===== config.mk =====
export PLATFORM = ihp-sg13g2
export DESIGN_NAME = bcd_display_scheduler_flat
export DESIGN_NICKNAME = d
export VERILOG_FILES = /design/src/rtl/bcd_display_scheduler_if.sv /design/src/rtl/bcd_display_scheduler.sv /design/src/flat_wrapper.sv
export SDC_FILE = /design/constraint.sdc
export NUM_CORES = 1
export LEC_CHECK = 0
export BUFFER_PORTS_ARGS = -buffer_cell sg13g2_buf_1
export CAP_MARGIN = 15
export CORE_MARGIN = 20
export CORE_UTILIZATION = 40
export CTS_BUF_LIST = sg13g2_buf_2 sg13g2_buf_4 sg13g2_buf_8
export DETAILED_ROUTE_END_ITERATION = 10
export GPL_TIMING_DRIVEN = 0
export HOLD_SLACK_MARGIN = 0.05
export SYNTH_ARGS = -nofsm -noshare
export SYNTH_HDL_FRONTEND = slang
export SYNTH_SLANG_ARGS = --single-unit

===== constraint.sdc =====
create_clock -name CLOCK_50 -period 3.33 [get_ports CLOCK_50]
set_input_delay 0.1665 -clock CLOCK_50 [delete_from_list [all_inputs] [get_ports CLOCK_50]]
set_output_delay 0.1665 -clock CLOCK_50 [all_outputs]
set_load 0.01 [all_outputs]

===== src/rtl/bcd_display_scheduler_if.sv =====
// ---------------------------------------------------------------------------
// bcd_display_scheduler_if
//   Bundles the data and status signals of bcd_display_scheduler.
//   master : producer side (switch/counter logic). Drives BCD_IN, LOAD, AUTO
//            and observes HEX_OUT, ERR, BUSY, DONE.
//   slave  : the scheduler itself, the mirror image of master.
//   Signals
//     BCD_IN   4*NDIG  packed nibbles, digit i = BCD_IN[4i+3:4i]
//     LOAD     1       request one scan/commit pass
//     AUTO     1       restart a pass right after every commit
//     HEX_OUT  7*NDIG  active-low segments, digit i = HEX_OUT[7i+6:7i]
//     ERR      NDIG    committed nibble i was above 9
//     BUSY     1       a pass is in progress
//     DONE     1       one-cycle pulse after the commit
// ---------------------------------------------------------------------------
interface bcd_display_scheduler_if #(
  parameter int NDIG = 4
);
  logic [4*NDIG-1:0] BCD_IN;
  logic              LOAD;
  logic              AUTO;
  logic [7*NDIG-1:0] HEX_OUT;
  logic [NDIG-1:0]   ERR;
  logic              BUSY;
  logic              DONE;

  modport master (
    output BCD_IN,
    output LOAD,
    output AUTO,
    input  HEX_OUT,
    input  ERR,
    input  BUSY,
    input  DONE
  );

  modport slave (
    input  BCD_IN,
    input  LOAD,
    input  AUTO,
    output HEX_OUT,
    output ERR,
    output BUSY,
    output DONE
  );
endinterface


===== src/rtl/bcd_display_scheduler.sv =====
// ---------------------------------------------------------------------------
// bcd_display_scheduler
//   Shares a single BCD-to-7-segment decoder (with a >9 range check) across
//   NDIG display digits. A pass snapshots the packed BCD word, walks the
//   digits through the decoder one slot at a time (DIV cycles per slot) into
//   a staging buffer, then commits every digit to the outputs on one edge so
//   the display never shows a half-updated number.
//
//   Ports
//     CLOCK_50  in   system clock, rising edge
//     RESET     in   asynchronous, active-high reset
//     bus       slave side of bcd_display_scheduler_if (BCD_IN, LOAD, AUTO
//               in; HEX_OUT, ERR, BUSY, DONE out, all outputs registered)
//
//   Timing: a start taken at edge k commits on edge k+NDIG*DIV+1, and DONE
//   is high for the single cycle that follows that edge.
// ---------------------------------------------------------------------------
module bcd_display_scheduler #(
  parameter int NDIG = 4,
  parameter int DIV  = 4
) (
  input  logic                  CLOCK_50,
  input  logic                  RESET,
  bcd_display_scheduler_if.slave bus
);

  // Counter widths, never narrower than one bit.
  localparam int SW = (NDIG > 1) ? $clog2(NDIG) : 1;
  localparam int CW = (DIV > 1) ? $clog2(DIV) : 1;

  localparam logic [SW-1:0] SLOT_LAST = SW'(NDIG - 1);
  localparam logic [CW-1:0] CNT_LAST  = CW'(DIV - 1);
  localparam logic [SW-1:0] SLOT_ONE  = SW'(1);
  localparam logic [CW-1:0] CNT_ONE   = CW'(1);

  localparam logic [1:0] ST_IDLE   = 2'd0;
  localparam logic [1:0] ST_SCAN   = 2'd1;
  localparam logic [1:0] ST_UPDATE = 2'd2;

  localparam logic [6:0] SEG_BLANK = 7'b1111111;

  // Active-low segment pattern for one nibble; 10..15 show a dash (g only).
  function automatic logic [6:0] seg_decode(input logic [3:0] nib);
    logic [6:0] seg;
    case (nib)
      4'd0:    seg = 7'b1000000;
      4'd1:    seg = 7'b1111001;
      4'd2:    seg = 7'b0100100;
      4'd3:    seg = 7'b0110000;
      4'd4:    seg = 7'b0011001;
      4'd5:    seg = 7'b0010010;
      4'd6:    seg = 7'b0000010;
      4'd7:    seg = 7'b1111000;
      4'd8:    seg = 7'b0000000;
      4'd9:    seg = 7'b0010000;
      default: seg = 7'b0111111;
    endcase
    return seg;
  endfunction

  // Range check paired with the decoder: nibble is not a valid BCD digit.
  function automatic logic nib_out_of_range(input logic [3:0] nib);
    return (nib > 4'd9);
  endfunction

  // State and datapath registers.
  logic [1:0]            state_r;
  logic [NDIG-1:0][3:0]  shadow_r;
  logic [SW-1:0]         slot_r;
  logic [CW-1:0]         cnt_r;
  logic                  pending_r;
  logic [NDIG-1:0][6:0]  staging_r;
  logic [NDIG-1:0]       errstage_r;
  logic [NDIG-1:0][6:0]  hex_r;
  logic [NDIG-1:0]       err_r;
  logic                  busy_r;
  logic                  done_r;

  // Combinational control.
  logic [1:0]            state_nx_s;
  logic                  start_s;
  logic                  slot_end_s;
  logic                  last_slot_s;
  logic                  commit_s;
  logic                  pend_set_s;
  logic [3:0]            nibble_s;
  logic [6:0]            seg_s;
  logic                  range_err_s;

  // Next-state decode and per-cycle control strobes.
  always_comb begin
    state_nx_s  = state_r;
    start_s     = 1'b0;
    slot_end_s  = 1'b0;
    last_slot_s = 1'b0;
    commit_s    = 1'b0;
    case (state_r)
      ST_IDLE: begin
        if (bus.LOAD || bus.AUTO || pending_r) begin
          start_s    = 1'b1;
          state_nx_s = ST_SCAN;
        end else begin
          state_nx_s = ST_IDLE;
        end
      end
      ST_SCAN: begin
        if (cnt_r == CNT_LAST) begin
          slot_end_s = 1'b1;
          if (slot_r == SLOT_LAST) begin
            last_slot_s = 1'b1;
            state_nx_s  = ST_UPDATE;
          end else begin
            state_nx_s  = ST_SCAN;
          end
        end else begin
          state_nx_s = ST_SCAN;
        end
      end
      ST_UPDATE: begin
        commit_s   = 1'b1;
        state_nx_s = ST_IDLE;
      end
      default: begin
        state_nx_s = ST_IDLE;
      end
    endcase
  end

  // A LOAD seen while a pass is running (including the commit edge) is
  // remembered as one extra pass; repeats simply re-set the same flag.
  always_comb begin
    if ((state_r == ST_SCAN) || (state_r == ST_UPDATE)) begin
      pend_set_s = bus.LOAD;
    end else begin
      pend_set_s = 1'b0;
    end
  end

  // Shared decoder: fed from the snapshot digit selected by the slot counter.
  always_comb begin
    nibble_s    = shadow_r[slot_r];
    seg_s       = seg_decode(nibble_s);
    range_err_s = nib_out_of_range(nibble_s);
  end

  // FSM state register.
  always_ff @(posedge CLOCK_50 or posedge RESET) begin
    if (RESET) begin
      state_r <= ST_IDLE;
    end else begin
      state_r <= state_nx_s;
    end
  end

  // Slot and divider counters; both stop at their last value and restart at 0.
  always_ff @(posedge CLOCK_50 or posedge RESET) begin
    if (RESET) begin
      slot_r <= {SW{1'b0}};
      cnt_r  <= {CW{1'b0}};
    end else if (start_s) begin
      slot_r <= {SW{1'b0}};
      cnt_r  <= {CW{1'b0}};
    end else if (slot_end_s) begin
      cnt_r <= {CW{1'b0}};
      if (last_slot_s) begin
        slot_r <= {SW{1'b0}};
      end else begin
        slot_r <= slot_r + SLOT_ONE;
      end
    end else if (state_r == ST_SCAN) begin
      cnt_r <= cnt_r + CNT_ONE;
    end
  end

  // Input snapshot: taken only when a pass starts, so BCD_IN may move freely
  // while the digits are being scanned.
  always_ff @(posedge CLOCK_50 or posedge RESET) begin
    if (RESET) begin
      shadow_r <= '0;
    end else if (start_s) begin
      shadow_r <= bus.BCD_IN;
    end
  end

  // One-deep request memory; consumed by the start it causes.
  always_ff @(posedge CLOCK_50 or posedge RESET) begin
    if (RESET) begin
      pending_r <= 1'b0;
    end else if (start_s) begin
      pending_r <= 1'b0;
    end else if (pend_set_s) begin
      pending_r <= 1'b1;
    end
  end

  // Staging buffer written one digit per slot; reset discards a partial scan.
  always_ff @(posedge CLOCK_50 or posedge RESET) begin
    if (RESET) begin
      staging_r  <= {NDIG{SEG_BLANK}};
      errstage_r <= {NDIG{1'b0}};
    end else if (slot_end_s) begin
      staging_r[slot_r]  <= seg_s;
      errstage_r[slot_r] <= range_err_s;
    end
  end

  // Display outputs change only on the commit edge, all digits together.
  always_ff @(posedge CLOCK_50 or posedge RESET) begin
    if (RESET) begin
      hex_r <= {NDIG{SEG_BLANK}};
      err_r <= {NDIG{1'b0}};
    end else if (commit_s) begin
      hex_r <= staging_r;
      err_r <= errstage_r;
    end
  end

  // Status flags: BUSY follows the registered next state so it drops on the
  // edge that re-enters IDLE; DONE is a single-cycle strobe after commit.
  always_ff @(posedge CLOCK_50 or posedge RESET) begin
    if (RESET) begin
      busy_r <= 1'b0;
      done_r <= 1'b0;
    end else begin
      busy_r <= (state_nx_s != ST_IDLE);
      done_r <= commit_s;
    end
  end

  assign bus.HEX_OUT = hex_r;
  assign bus.ERR     = err_r;
  assign bus.BUSY    = busy_r;
  assign bus.DONE    = done_r;

endmodule

===== src/flat_wrapper.sv =====
// flat-port wrapper written by rule: the top's interface ports become plain ports
module bcd_display_scheduler_flat 
#(
  parameter int NDIG = 4,
  parameter int DIV  = 4
)
  (CLOCK_50, RESET, bus_BCD_IN, bus_LOAD, bus_AUTO, bus_HEX_OUT, bus_ERR, bus_BUSY, bus_DONE);
  bcd_display_scheduler_if #(.NDIG(NDIG)) bus_i ();
  input  logic CLOCK_50;
  input  logic RESET;
  input wire logic [$bits(bus_i.BCD_IN)-1:0] bus_BCD_IN;
  input wire logic [$bits(bus_i.LOAD)-1:0] bus_LOAD;
  input wire logic [$bits(bus_i.AUTO)-1:0] bus_AUTO;
  output wire logic [$bits(bus_i.HEX_OUT)-1:0] bus_HEX_OUT;
  output wire logic [$bits(bus_i.ERR)-1:0] bus_ERR;
  output wire logic [$bits(bus_i.BUSY)-1:0] bus_BUSY;
  output wire logic [$bits(bus_i.DONE)-1:0] bus_DONE;
  assign bus_i.BCD_IN = bus_BCD_IN;
  assign bus_i.LOAD = bus_LOAD;
  assign bus_i.AUTO = bus_AUTO;
  assign bus_HEX_OUT = bus_i.HEX_OUT;
  assign bus_ERR = bus_i.ERR;
  assign bus_BUSY = bus_i.BUSY;
  assign bus_DONE = bus_i.DONE;
  bcd_display_scheduler #(.NDIG(NDIG), .DIV(DIV)) u_core (.CLOCK_50(CLOCK_50), .RESET(RESET), .bus(bus_i));
endmodule

# Word-level counts from Yosys, hierarchy flattened
# Memories as Yosys holds them, arrays and structs flattened.
# Index checks and enable logic that the tools add are counted.
# totals
out_inout_bits	34
reg_bits	89
in_bits	20
memories	1
rom_bits	112
word_cells	68
# mem_list
memory	depth	width	rd	rd_clocked_by_memory_dff	write_ports	line	rtl
(no name shown)	16	7	1	0	0	bcd_display_scheduler.sv:45	case (nib)
# op_classes
n_eq_ne	4
mux	29
reduce_logical	9
order_cmp	3
addsub	2
# op_table
operator	count
$bwmux 28	1
$mux 2	8
$demux 7 s2	1
$mux 1	13
$bmux 4 s2	1
$mux 7	1
$eq 2x2->1 const B	3
$reduce_bool 2->1	3
$add 2x1->2 const B	2
$bwmux 4	1
$gt 4x4->1 const B	1
$mux 4	1
$pmux 2 s2	1
$logic_or 1x1->1	3
$lt 2x3->1 const B	1
$reduce_bool 3->1	1
$demux 1 s2	1
$eq 2x1->1 const B	1
$ge 2x1->1 const B	1
$logic_not 2->1	1
$logic_and 1x1->1	1

# Depth between registers and ports, before layout
# Gate-level depths: netlist (run 1).
# logic_depth
word_depth	7
ltp_mapped	7
mapped_depth_nobuf	5

# Worst setup path after synthesis (run 1)
# OpenSTA, ideal clock, no wires.
# synth_path
kind	reg2reg
start	reg u_core.slot_r[0]
end	reg u_core.staging_r[0] in the netlist's numbering
period_less_slack_ps	1259
t_required_ps	3211
t_arrival_ps	1139
setup_slack_ps	2071
setup_time_ps	119
path_buffers	2
stages_incl_launch_ff	8
path_cell_list	dfrbpq_1 buf_16 mux4_1 or2_1 and2_1 buf_4 nor3_2 mux2_1
# synth_via
elab_chain_len	5
elab_cells_between_ends	9
cone_classes	order compare: 2; mux: 5; reduce/logical: 1; memory: 1
# synth_rtl
item	line	rtl
from (decl)	bcd_display_scheduler.sv:69	logic [SW-1:0] slot_r;
from (signal assigned)	bcd_display_scheduler.sv:158	slot_r <= {SW{1'b0}};
from (signal assigned)	bcd_display_scheduler.sv:161	slot_r <= {SW{1'b0}};
from (signal assigned)	bcd_display_scheduler.sv:166	slot_r <= {SW{1'b0}};
branches (longest 4 deep; another with $mem_v2 16x7)	n/a	
$bwmux 28 *	bcd_display_scheduler.sv:202	staging_r[slot_r] <= seg_s;
to (signal assigned)	bcd_display_scheduler.sv:199	staging_r <= {NDIG{SEG_BLANK}};
to (signal, indexed assignment)	bcd_display_scheduler.sv:202	
to (decl)	bcd_display_scheduler.sv:72	logic [NDIG-1:0][6:0] staging_r;
# Mark *: on every way between the ends. The select of a mux whose other input is x is not followed.
# A chain may end at the register's enable or synchronous reset.

# Worst setup path after layout (run 1)
# layout_path
start	reg u_core.slot_r[0]
end	reg u_core.staging_r[14] in the netlist's numbering
# Same word-level chain as after synthesis.

==> results of run 1 <==
-- worst paths after layout --
path | start | to | slack [ps] | cells past startpoint
max | u_core.slot_r[0] | u_core.staging_r[14] | 1560 | 8
min | bus_AUTO | u_core.state_r[0] | 240 | 5
max reg2reg | u_core.slot_r[0] | u_core.staging_r[14] | 1560 | 8
min reg2reg | u_core.staging_r[9] | u_core.bus.HEX_OUT[9] | 280 | 2
max in group asynchronous | RESET | u_core.staging_r[1] | 2410 | 6
min in group asynchronous | RESET | u_core.staging_r[6] | 340 | 4
-- synthesized netlist by cell type --
master     n
and2_1     3
nor2b_2    1
a22oi_1    1
buf_2      1
nor2b_1    3
buf_1     10
mux2_1    45
buf_4      1
a221oi_1   1
a21o_1     2
nor2_1    17
nor2_2     1
nand3_1    1
o21ai_1   31
nor4_2     1
buf_16     1
inv_1     33
nand4_1    3
nor3_2     3
a21oi_1   11
a21oi_2    1
dfrbpq_1  89
nor3_1     2
or2_1      1
mux4_1     4
xor2_1     2
nand2_1   31
nand2b_1   2
-- registers in the layout (all words and copies together) (netlist names) --
name	flops
u_core.bus.HEX_OUT	28
u_core.staging_r	28
u_core.shadow_r	16
u_core.bus.ERR	4
u_core.errstage_r	4
u_core.cnt_r	2
u_core.slot_r	2
u_core.state_r	2
u_core.bus.BUSY	1
u_core.bus.DONE	1
u_core.pending_r	1
-- power by group --
group          switching, W  internal, W
registers          0.000119      0.00200
logic              0.000462     0.000443
clock network      0.000269     0.000368
-- worst reg2reg max path, stage by stage (launching register included) --
cell and delay, ps:
dfrbpq_1 220, buf_16 90, buf_1 260, mux4_1 400, or2_1 170, and2_1 90
buf_4 90, nor3_2 190, mux2_1 140
-- per-stage QoR --
step                      instance area (um2)  setup slack [ps]  power, W  instances  util (%)
after CTS                                8020              1530   0.00369        426      49.8
after detailed placement                 7310              1550   0.00304        385      45.4
after global placement                   7090               845   0.00301        355      44.0
after global routing                     8020              1450   0.00383        426      49.8
final                                    8020              1560   0.00366        426      49.8
after floorplan                          6710              1420   0.00277        302         -
-- cell type report --
| cell class | instances | share of cell area, % |
|---|---|---|
| Buffer | 13 | 1.76 |
| Clock buffer | 17 | 4.89 |
| Clock inverter | 7 | 0.475 |
| Inverter | 33 | 2.24 |
| Multi-Input combinational cell | 167 | 25.3 |
| Sequential cell | 89 | 54.4 |
| Timing Repair Buffer | 100 | 11.0 |
-- routing by layer --
metal / vias to the layer above / routed length, um / GRT usage [%] / share of wire [%]
Metal5: - / 0 / 0 / 0
Metal4: 0 / 80 / 0 / 0.71
Metal3: 15 / 5190 / 9.00 / 46
Metal2: 1062 / 5970 / 13.7 / 53
Metal1: 1326 / - / - / -
-- placed cells by master, fill, tap and decap left out, drive strengths merged --
cell type	instances
xor2	2
mux2	45
inv	40
nor2b	4
nor2	18
a221oi	1
nand4	3
dlygate4sd3	17
nand2	31
nand3	1
and2	3
o21ai	31
a22oi	1
a21oi	12
dfrbpq	89
nor3	5
mux4	4
a21o	2
buf	113
nor4	1
or2	1
nand2b	2
-- kinds of logic (layout without fill, tap and decap cells) --
logic type	Yosys count	after routing	share of synthesized area (%)
flip-flops	89	89	65.0
AND/OR/NAND/NOR	69	69	8.71
multiplexers	49	49	14.4
AO/OA/AOI/OAI	47	47	6.65
buffers and inverters	46	170	4.79
XOR/XNOR	2	2	0.433
-- timing repair --
item / in CTS / in global routing
hold endpoints to repair: 17 / 0
hold buffers: 17 / 0
setup buffers: 0 / 0
==> impl_metrics.json, run 1 <==
{
  "worstPathArrival_ps": 1990,
  "path_clk_slew_ps": 40,
  "cts_sinks": 89,
  "finalSetupViolations": 0,
  "multiInputGateArea_um2": 2030,
  "drv_fanout": 1,
  "crit_family": "multiplexers",
  "synth_largest_area_cell": "dfrbpq_1",
  "rsz0062_at_grt": "false",
  "place.gp.congestion": 0.502,
  "critPathSlowestCell": "mux4_1",
  "critPathCaptureType": "flip-flop",
  "crit_required_ps": 3540,
  "maxCapViolations": 0,
  "slew_headroom_pct": 85.4,
  "ir_drop_mv": 3.47,
  "critPathBufInv": 3,
  "wl_per_cell_um": 26.4,
  "core_area_um2": 16100,
  "overflow": 0,
  "fp-row-count": 33,
  "yosysSeqAreaShare_pct": 65.0,
  "via_count": 2403,
  "htreeDepth": 4,
  "cts_tree": "built",
  "synth_area_per_cell_um2": 22.2,
  "fin_crit_ps": 1770,
  "synth_top_area_share_pct": 65.0,
  "design.die.area_um2": 28700,
  "cp-start-kind": "flip-flop",
  "num_antenna_cells": 0,
  "insertion_delay_ps": 340,
  "finalClockSkew_ps": 5.84,
  "syn_nets": 322,
  "synth.distinct_cells": 28,
  "crit_chain": "buf_16 > buf_1 > mux4_1 > or2_1 > and2_1 > buf_4 > nor3_2 > mux2_1",
  "via_per_inst": 5.64,
  "finalHoldViolations": 0,
  "finalSetupTns_ps": 0,
  "crit_type": "reg2reg",
  "drt-pass1-iter-count": 4,
  "crit_path_max_fanout": 8,
  "worst_pin_slew_ps": 366,
  "die_y_um": 170,
  "layout.nets": 441,
  "synth_warnings": 1,
  "worstHoldPathType": "in2reg",
  "ios": 54,
  "grt_pass1_vias": 2620,
  "leakage_nw": 553,
  "seqCellArea_um2": 4360,
  "grt_first_pass_wirelength_mm": 17.4,
  "slowest_delay_ps": 400,
  "fill_cells": 892,
  "grt_usage_pct": 5.54,
  "dp_hpwl_mm": 8.24,
  "wirelength_mm": 11.2,
  "drt_first_iter_violations": 64,
  "syn_to_final_growth_pct": 19.5,
  "p_per_area_nw_per_um2": 456,
  "start_util_pct": 41.7,
  "cts.repair.resized": 0,
  "max_freq_mhz": 564,
  "syn_inst": 302,
  "maxSlewViolCount": 0,
  "cts-root-buf": "buf_4",
  "io_buffers": 53,
  "taps": 0,
  "drive_above_1_share_pct": 6.34,
  "die_x_um": 170,
  "grt_max_degree": 17,
  "syn_area_um2": 6710,
  "fin_crit_sh_pct": 53.3,
  "drc_errors": 0,
  "antenna_left": 0,
  "violations": "max-fanout violations",
  "antenna_found_initial": 0,
  "hold_ws_ps": 241,
  "status": "complete, but fails checks",
  "numCtsBuffers": 17,
  "synth_seq_cells": 89,
  "ys_top_cells_by_area": "dfrbpq_1 (65%), mux2_1 (12%), o21ai_1 (4.2%), nand2_1 (3.4%), inv_1 (2.7%)",
  "clk_path_buf_depth": 2
}
Power figures use the tool's default switching activity.
==> run 2, diff against run 1 <==
ABC_AREA = 1   (was unset)
clock period = 1.5 ns   (was 3.33 ns; I/O delays follow)
==> run 2 against run 1 <==
The flow still finishes with violations (max-fanout violations). Core utilization is 0.41 points lower. Setup slack worse by 1500 ps. Critical endpoint is now u_core.staging_r[16]. Synthesized area is 3.8% higher.
==> impl_metrics.json, run 2 <==
{
  "status": "complete, but fails checks",
  "violations": "max-fanout violations",
  "rsz0062_at_grt": "true",
  "synth_largest_area_cell": "dfrbpq_1",
  "finalClockSkew_ps": 6.54,
  "ios": 54,
  "grt_max_degree": 17,
  "taps": 0,
  "fin_crit_ps": 1440,
  "layout_common_cells": "buf_1 (91), dfrbpq_1 (89), nand2_1 (74)",
  "multiInputGateArea_um2": 2120,
  "via_per_inst": 5.46,
  "grt_first_pass_wirelength_mm": 19.3,
  "path_clk_slew_ps": 40,
  "pre_cts_slack_ps": -238,
  "via_count": 2887,
  "htreeDepth": 4,
  "design.die.area_um2": 29600,
  "setup_ws_ps": 62.9,
  "synth_warnings": 1,
  "final_core_util_pct": 49.4,
  "place.gp.congestion": 0.498,
  "crit_required_ps": 1700,
  "antenna_left": 0,
  "max_freq_mhz": 696,
  "yosysSeqAreaShare_pct": 62.6,
  "grt_busiest_layer": "Metal2",
  "crit_type": "reg2reg",
  "num_antenna_cells": 0,
  "drt-pass1-iter-count": 4,
  "syn_to_final_growth_pct": 19.9,
  "dp_hpwl_mm": 9.30,
  "drc_errors": 0,
  "io_buffers": 53,
  "critPathCaptureType": "flip-flop",
  "synth_area_per_cell_um2": 17.4,
  "grt_usage_pct": 5.85,
  "worst_pin_slew_ps": 260,
  "critPathSlowestCell": "dfrbpq_1",
  "syn_nets": 421,
  "antenna_found_initial": 0,
  "overflow": 0,
  "drv_fanout": 1,
  "die_x_um": 172,
  "wirelength_mm": 12.2,
  "synth.most_common_cell": "dfrbpq_1",
  "core_area_um2": 16900,
  "cts-root-buf": "buf_4",
  "fp-row-count": 34,
  "insertion_delay_ps": 340,
  "slew_headroom_pct": 89.6,
  "maxCapViolations": 0,
  "finalHoldViolations": 0,
  "grt_pass1_vias": 3156,
  "grt_use_metal2_pct": 14.3,
  "cts_sinks": 89,
  "seqCellArea_um2": 4360,
  "synth_seq_cells": 89,
  "final_common_cell": "buf_1",
  "worstPathArrival_ps": 1640,
  "cp_common_cell": "nand2_1",
  "ys.flop_type": "dfrbpq_1",
  "total_power_w": 0.00696,
  "worstHoldPathType": "in2async",
  "syn_area_um2": 6960,
  "slowest_delay_ps": 220,
  "drive_above_1_share_pct": 10.0,
  "synth_commonest_cells": "dfrbpq_1 (89), nand2_1 (77), inv_1 (51)",
  "layout.nets": 544,
  "postPlaceCellArea_um2": 7570,
  "ys_top_cells_by_area": "dfrbpq_1 (63%), nand2_1 (8.0%), a21oi_1 (6.3%), nor2_1 (5.0%), inv_1 (4.0%)",
  "wl_per_cell_um": 23.1,
  "crit_path_max_fanout": 8,
  "p_per_area_nw_per_um2": 833,
  "metal4_usage_pct": 0,
  "finalSetupViolations": 0,
  "numCtsBuffers": 17,
  "start_util_pct": 41.2,
  "maxSlewViolCount": 0,
  "syn_inst": 401,
  "fill_cells": 1003,
  "critPathBufInv": 3,
  "crit_chain": "buf_16 > buf_4 > inv_8 > nand2_1 > nor2b_1 > nor2_1 > nand2_1 > nor2_1 > nand2_1 > nand2_2 > a21oi_1",
  "ir_drop_mv": 8.25,
  "crit_family": "simple AND/OR/NAND/NOR gates",
  "die_y_um": 172,
  "clk_path_buf_depth": 2,
  "drt_first_iter_violations": 127,
  "cp-start-kind": "flip-flop",
  "fin_crit_sh_pct": 95.8,
  "grt_use_metal3_pct": 9.60,
  "synth.distinct_cells": 18,
  "finish.instance_area_um2": 8350,
  "leakage_nw": 579,
  "finalSetupTns_ps": 0,
  "synth_top_area_share_pct": 62.6,
  "cts_tree": "built"
}
run 2: where the power goes:
part	switching, W	total [W]	internal, W
Sequential	0.000151	0.00403	0.00388
Clock	0.000587	0.00141	0.000818
Combinational	0.000929	0.00152	0.000590
run 2: area by class of cell:
class                           instances  area share, %
Buffer                                 11           1.87
Clock buffer                           17           4.70
Clock inverter                          7          0.457
Inverter                               58           4.15
Multi-Input combinational cell        243           25.5
Sequential cell                        89           52.2
Timing Repair Buffer                  104           11.1
run 2: worst register-to-register path, delay by kind of cell, from the launching register on:
| kind | cells | stage delay (ps) |
|---|---|---|
| AOI/OAI and AO/OA | 1 | 100 |
| buffers and inverters | 3 | 260 |
| and+or+nand+nor | 7 | 740 |
| DFF | 1 | 220 |
run 2: cell families (layout without fill, tap and decap cells):
| logic type | Yosys count | count (layout) | synth area share (%) |
|---|---|---|---|
| buffers and inverters | 69 | 197 | 7.17 |
| AO/OA/AOI/OAI | 72 | 72 | 9.38 |
| multiplexers | 11 | 11 | 2.87 |
| flip-flops | 89 | 89 | 62.6 |
| AND/OR/NAND/NOR | 160 | 160 | 18.0 |
run 2: what timing repair did:
action	4_1_cts	5_1_grt
endpoints found under the hold margin	17	0
endpoints found under the setup margin	32	29
setup buffers	1	2
resized for setup	2	9
pin swaps	1	3
hold buffers	17	0
run 2: worst paths after layout:
kind | slack, ps | from | to | depth (start not counted)
worst max-delay path | 60 | u_core.slot_r[0] | u_core.staging_r[16] | 11
worst min-delay path | 90 | RESET | u_core.staging_r[11] | 3
worst max register to register | 60 | u_core.slot_r[0] | u_core.staging_r[16] | 11
worst min register to register | 290 | u_core.bus.HEX_OUT[20] | u_core.bus.HEX_OUT[20] | 2
max in group asynchronous | 840 | RESET | u_core.staging_r[21] | 5
min in group CLOCK_50 | 200 | bus_AUTO | u_core.bus.BUSY | 5
run 2: per-stage QoR:
step                instances  hold slack [ps]
finish                    529             91.4
global route              529              113
CTS                       527             93.4
detailed placement        485              253
global placement          454              252
floorplan                 401              184
run 2: layer usage:
layer	up-vias	share of wire (%)	wire (um)
Metal1	1588	-	-
Metal2	1274	53	6480
Metal3	25	46	5580
Metal4	0	1.2	142
Metal5	-	0	0
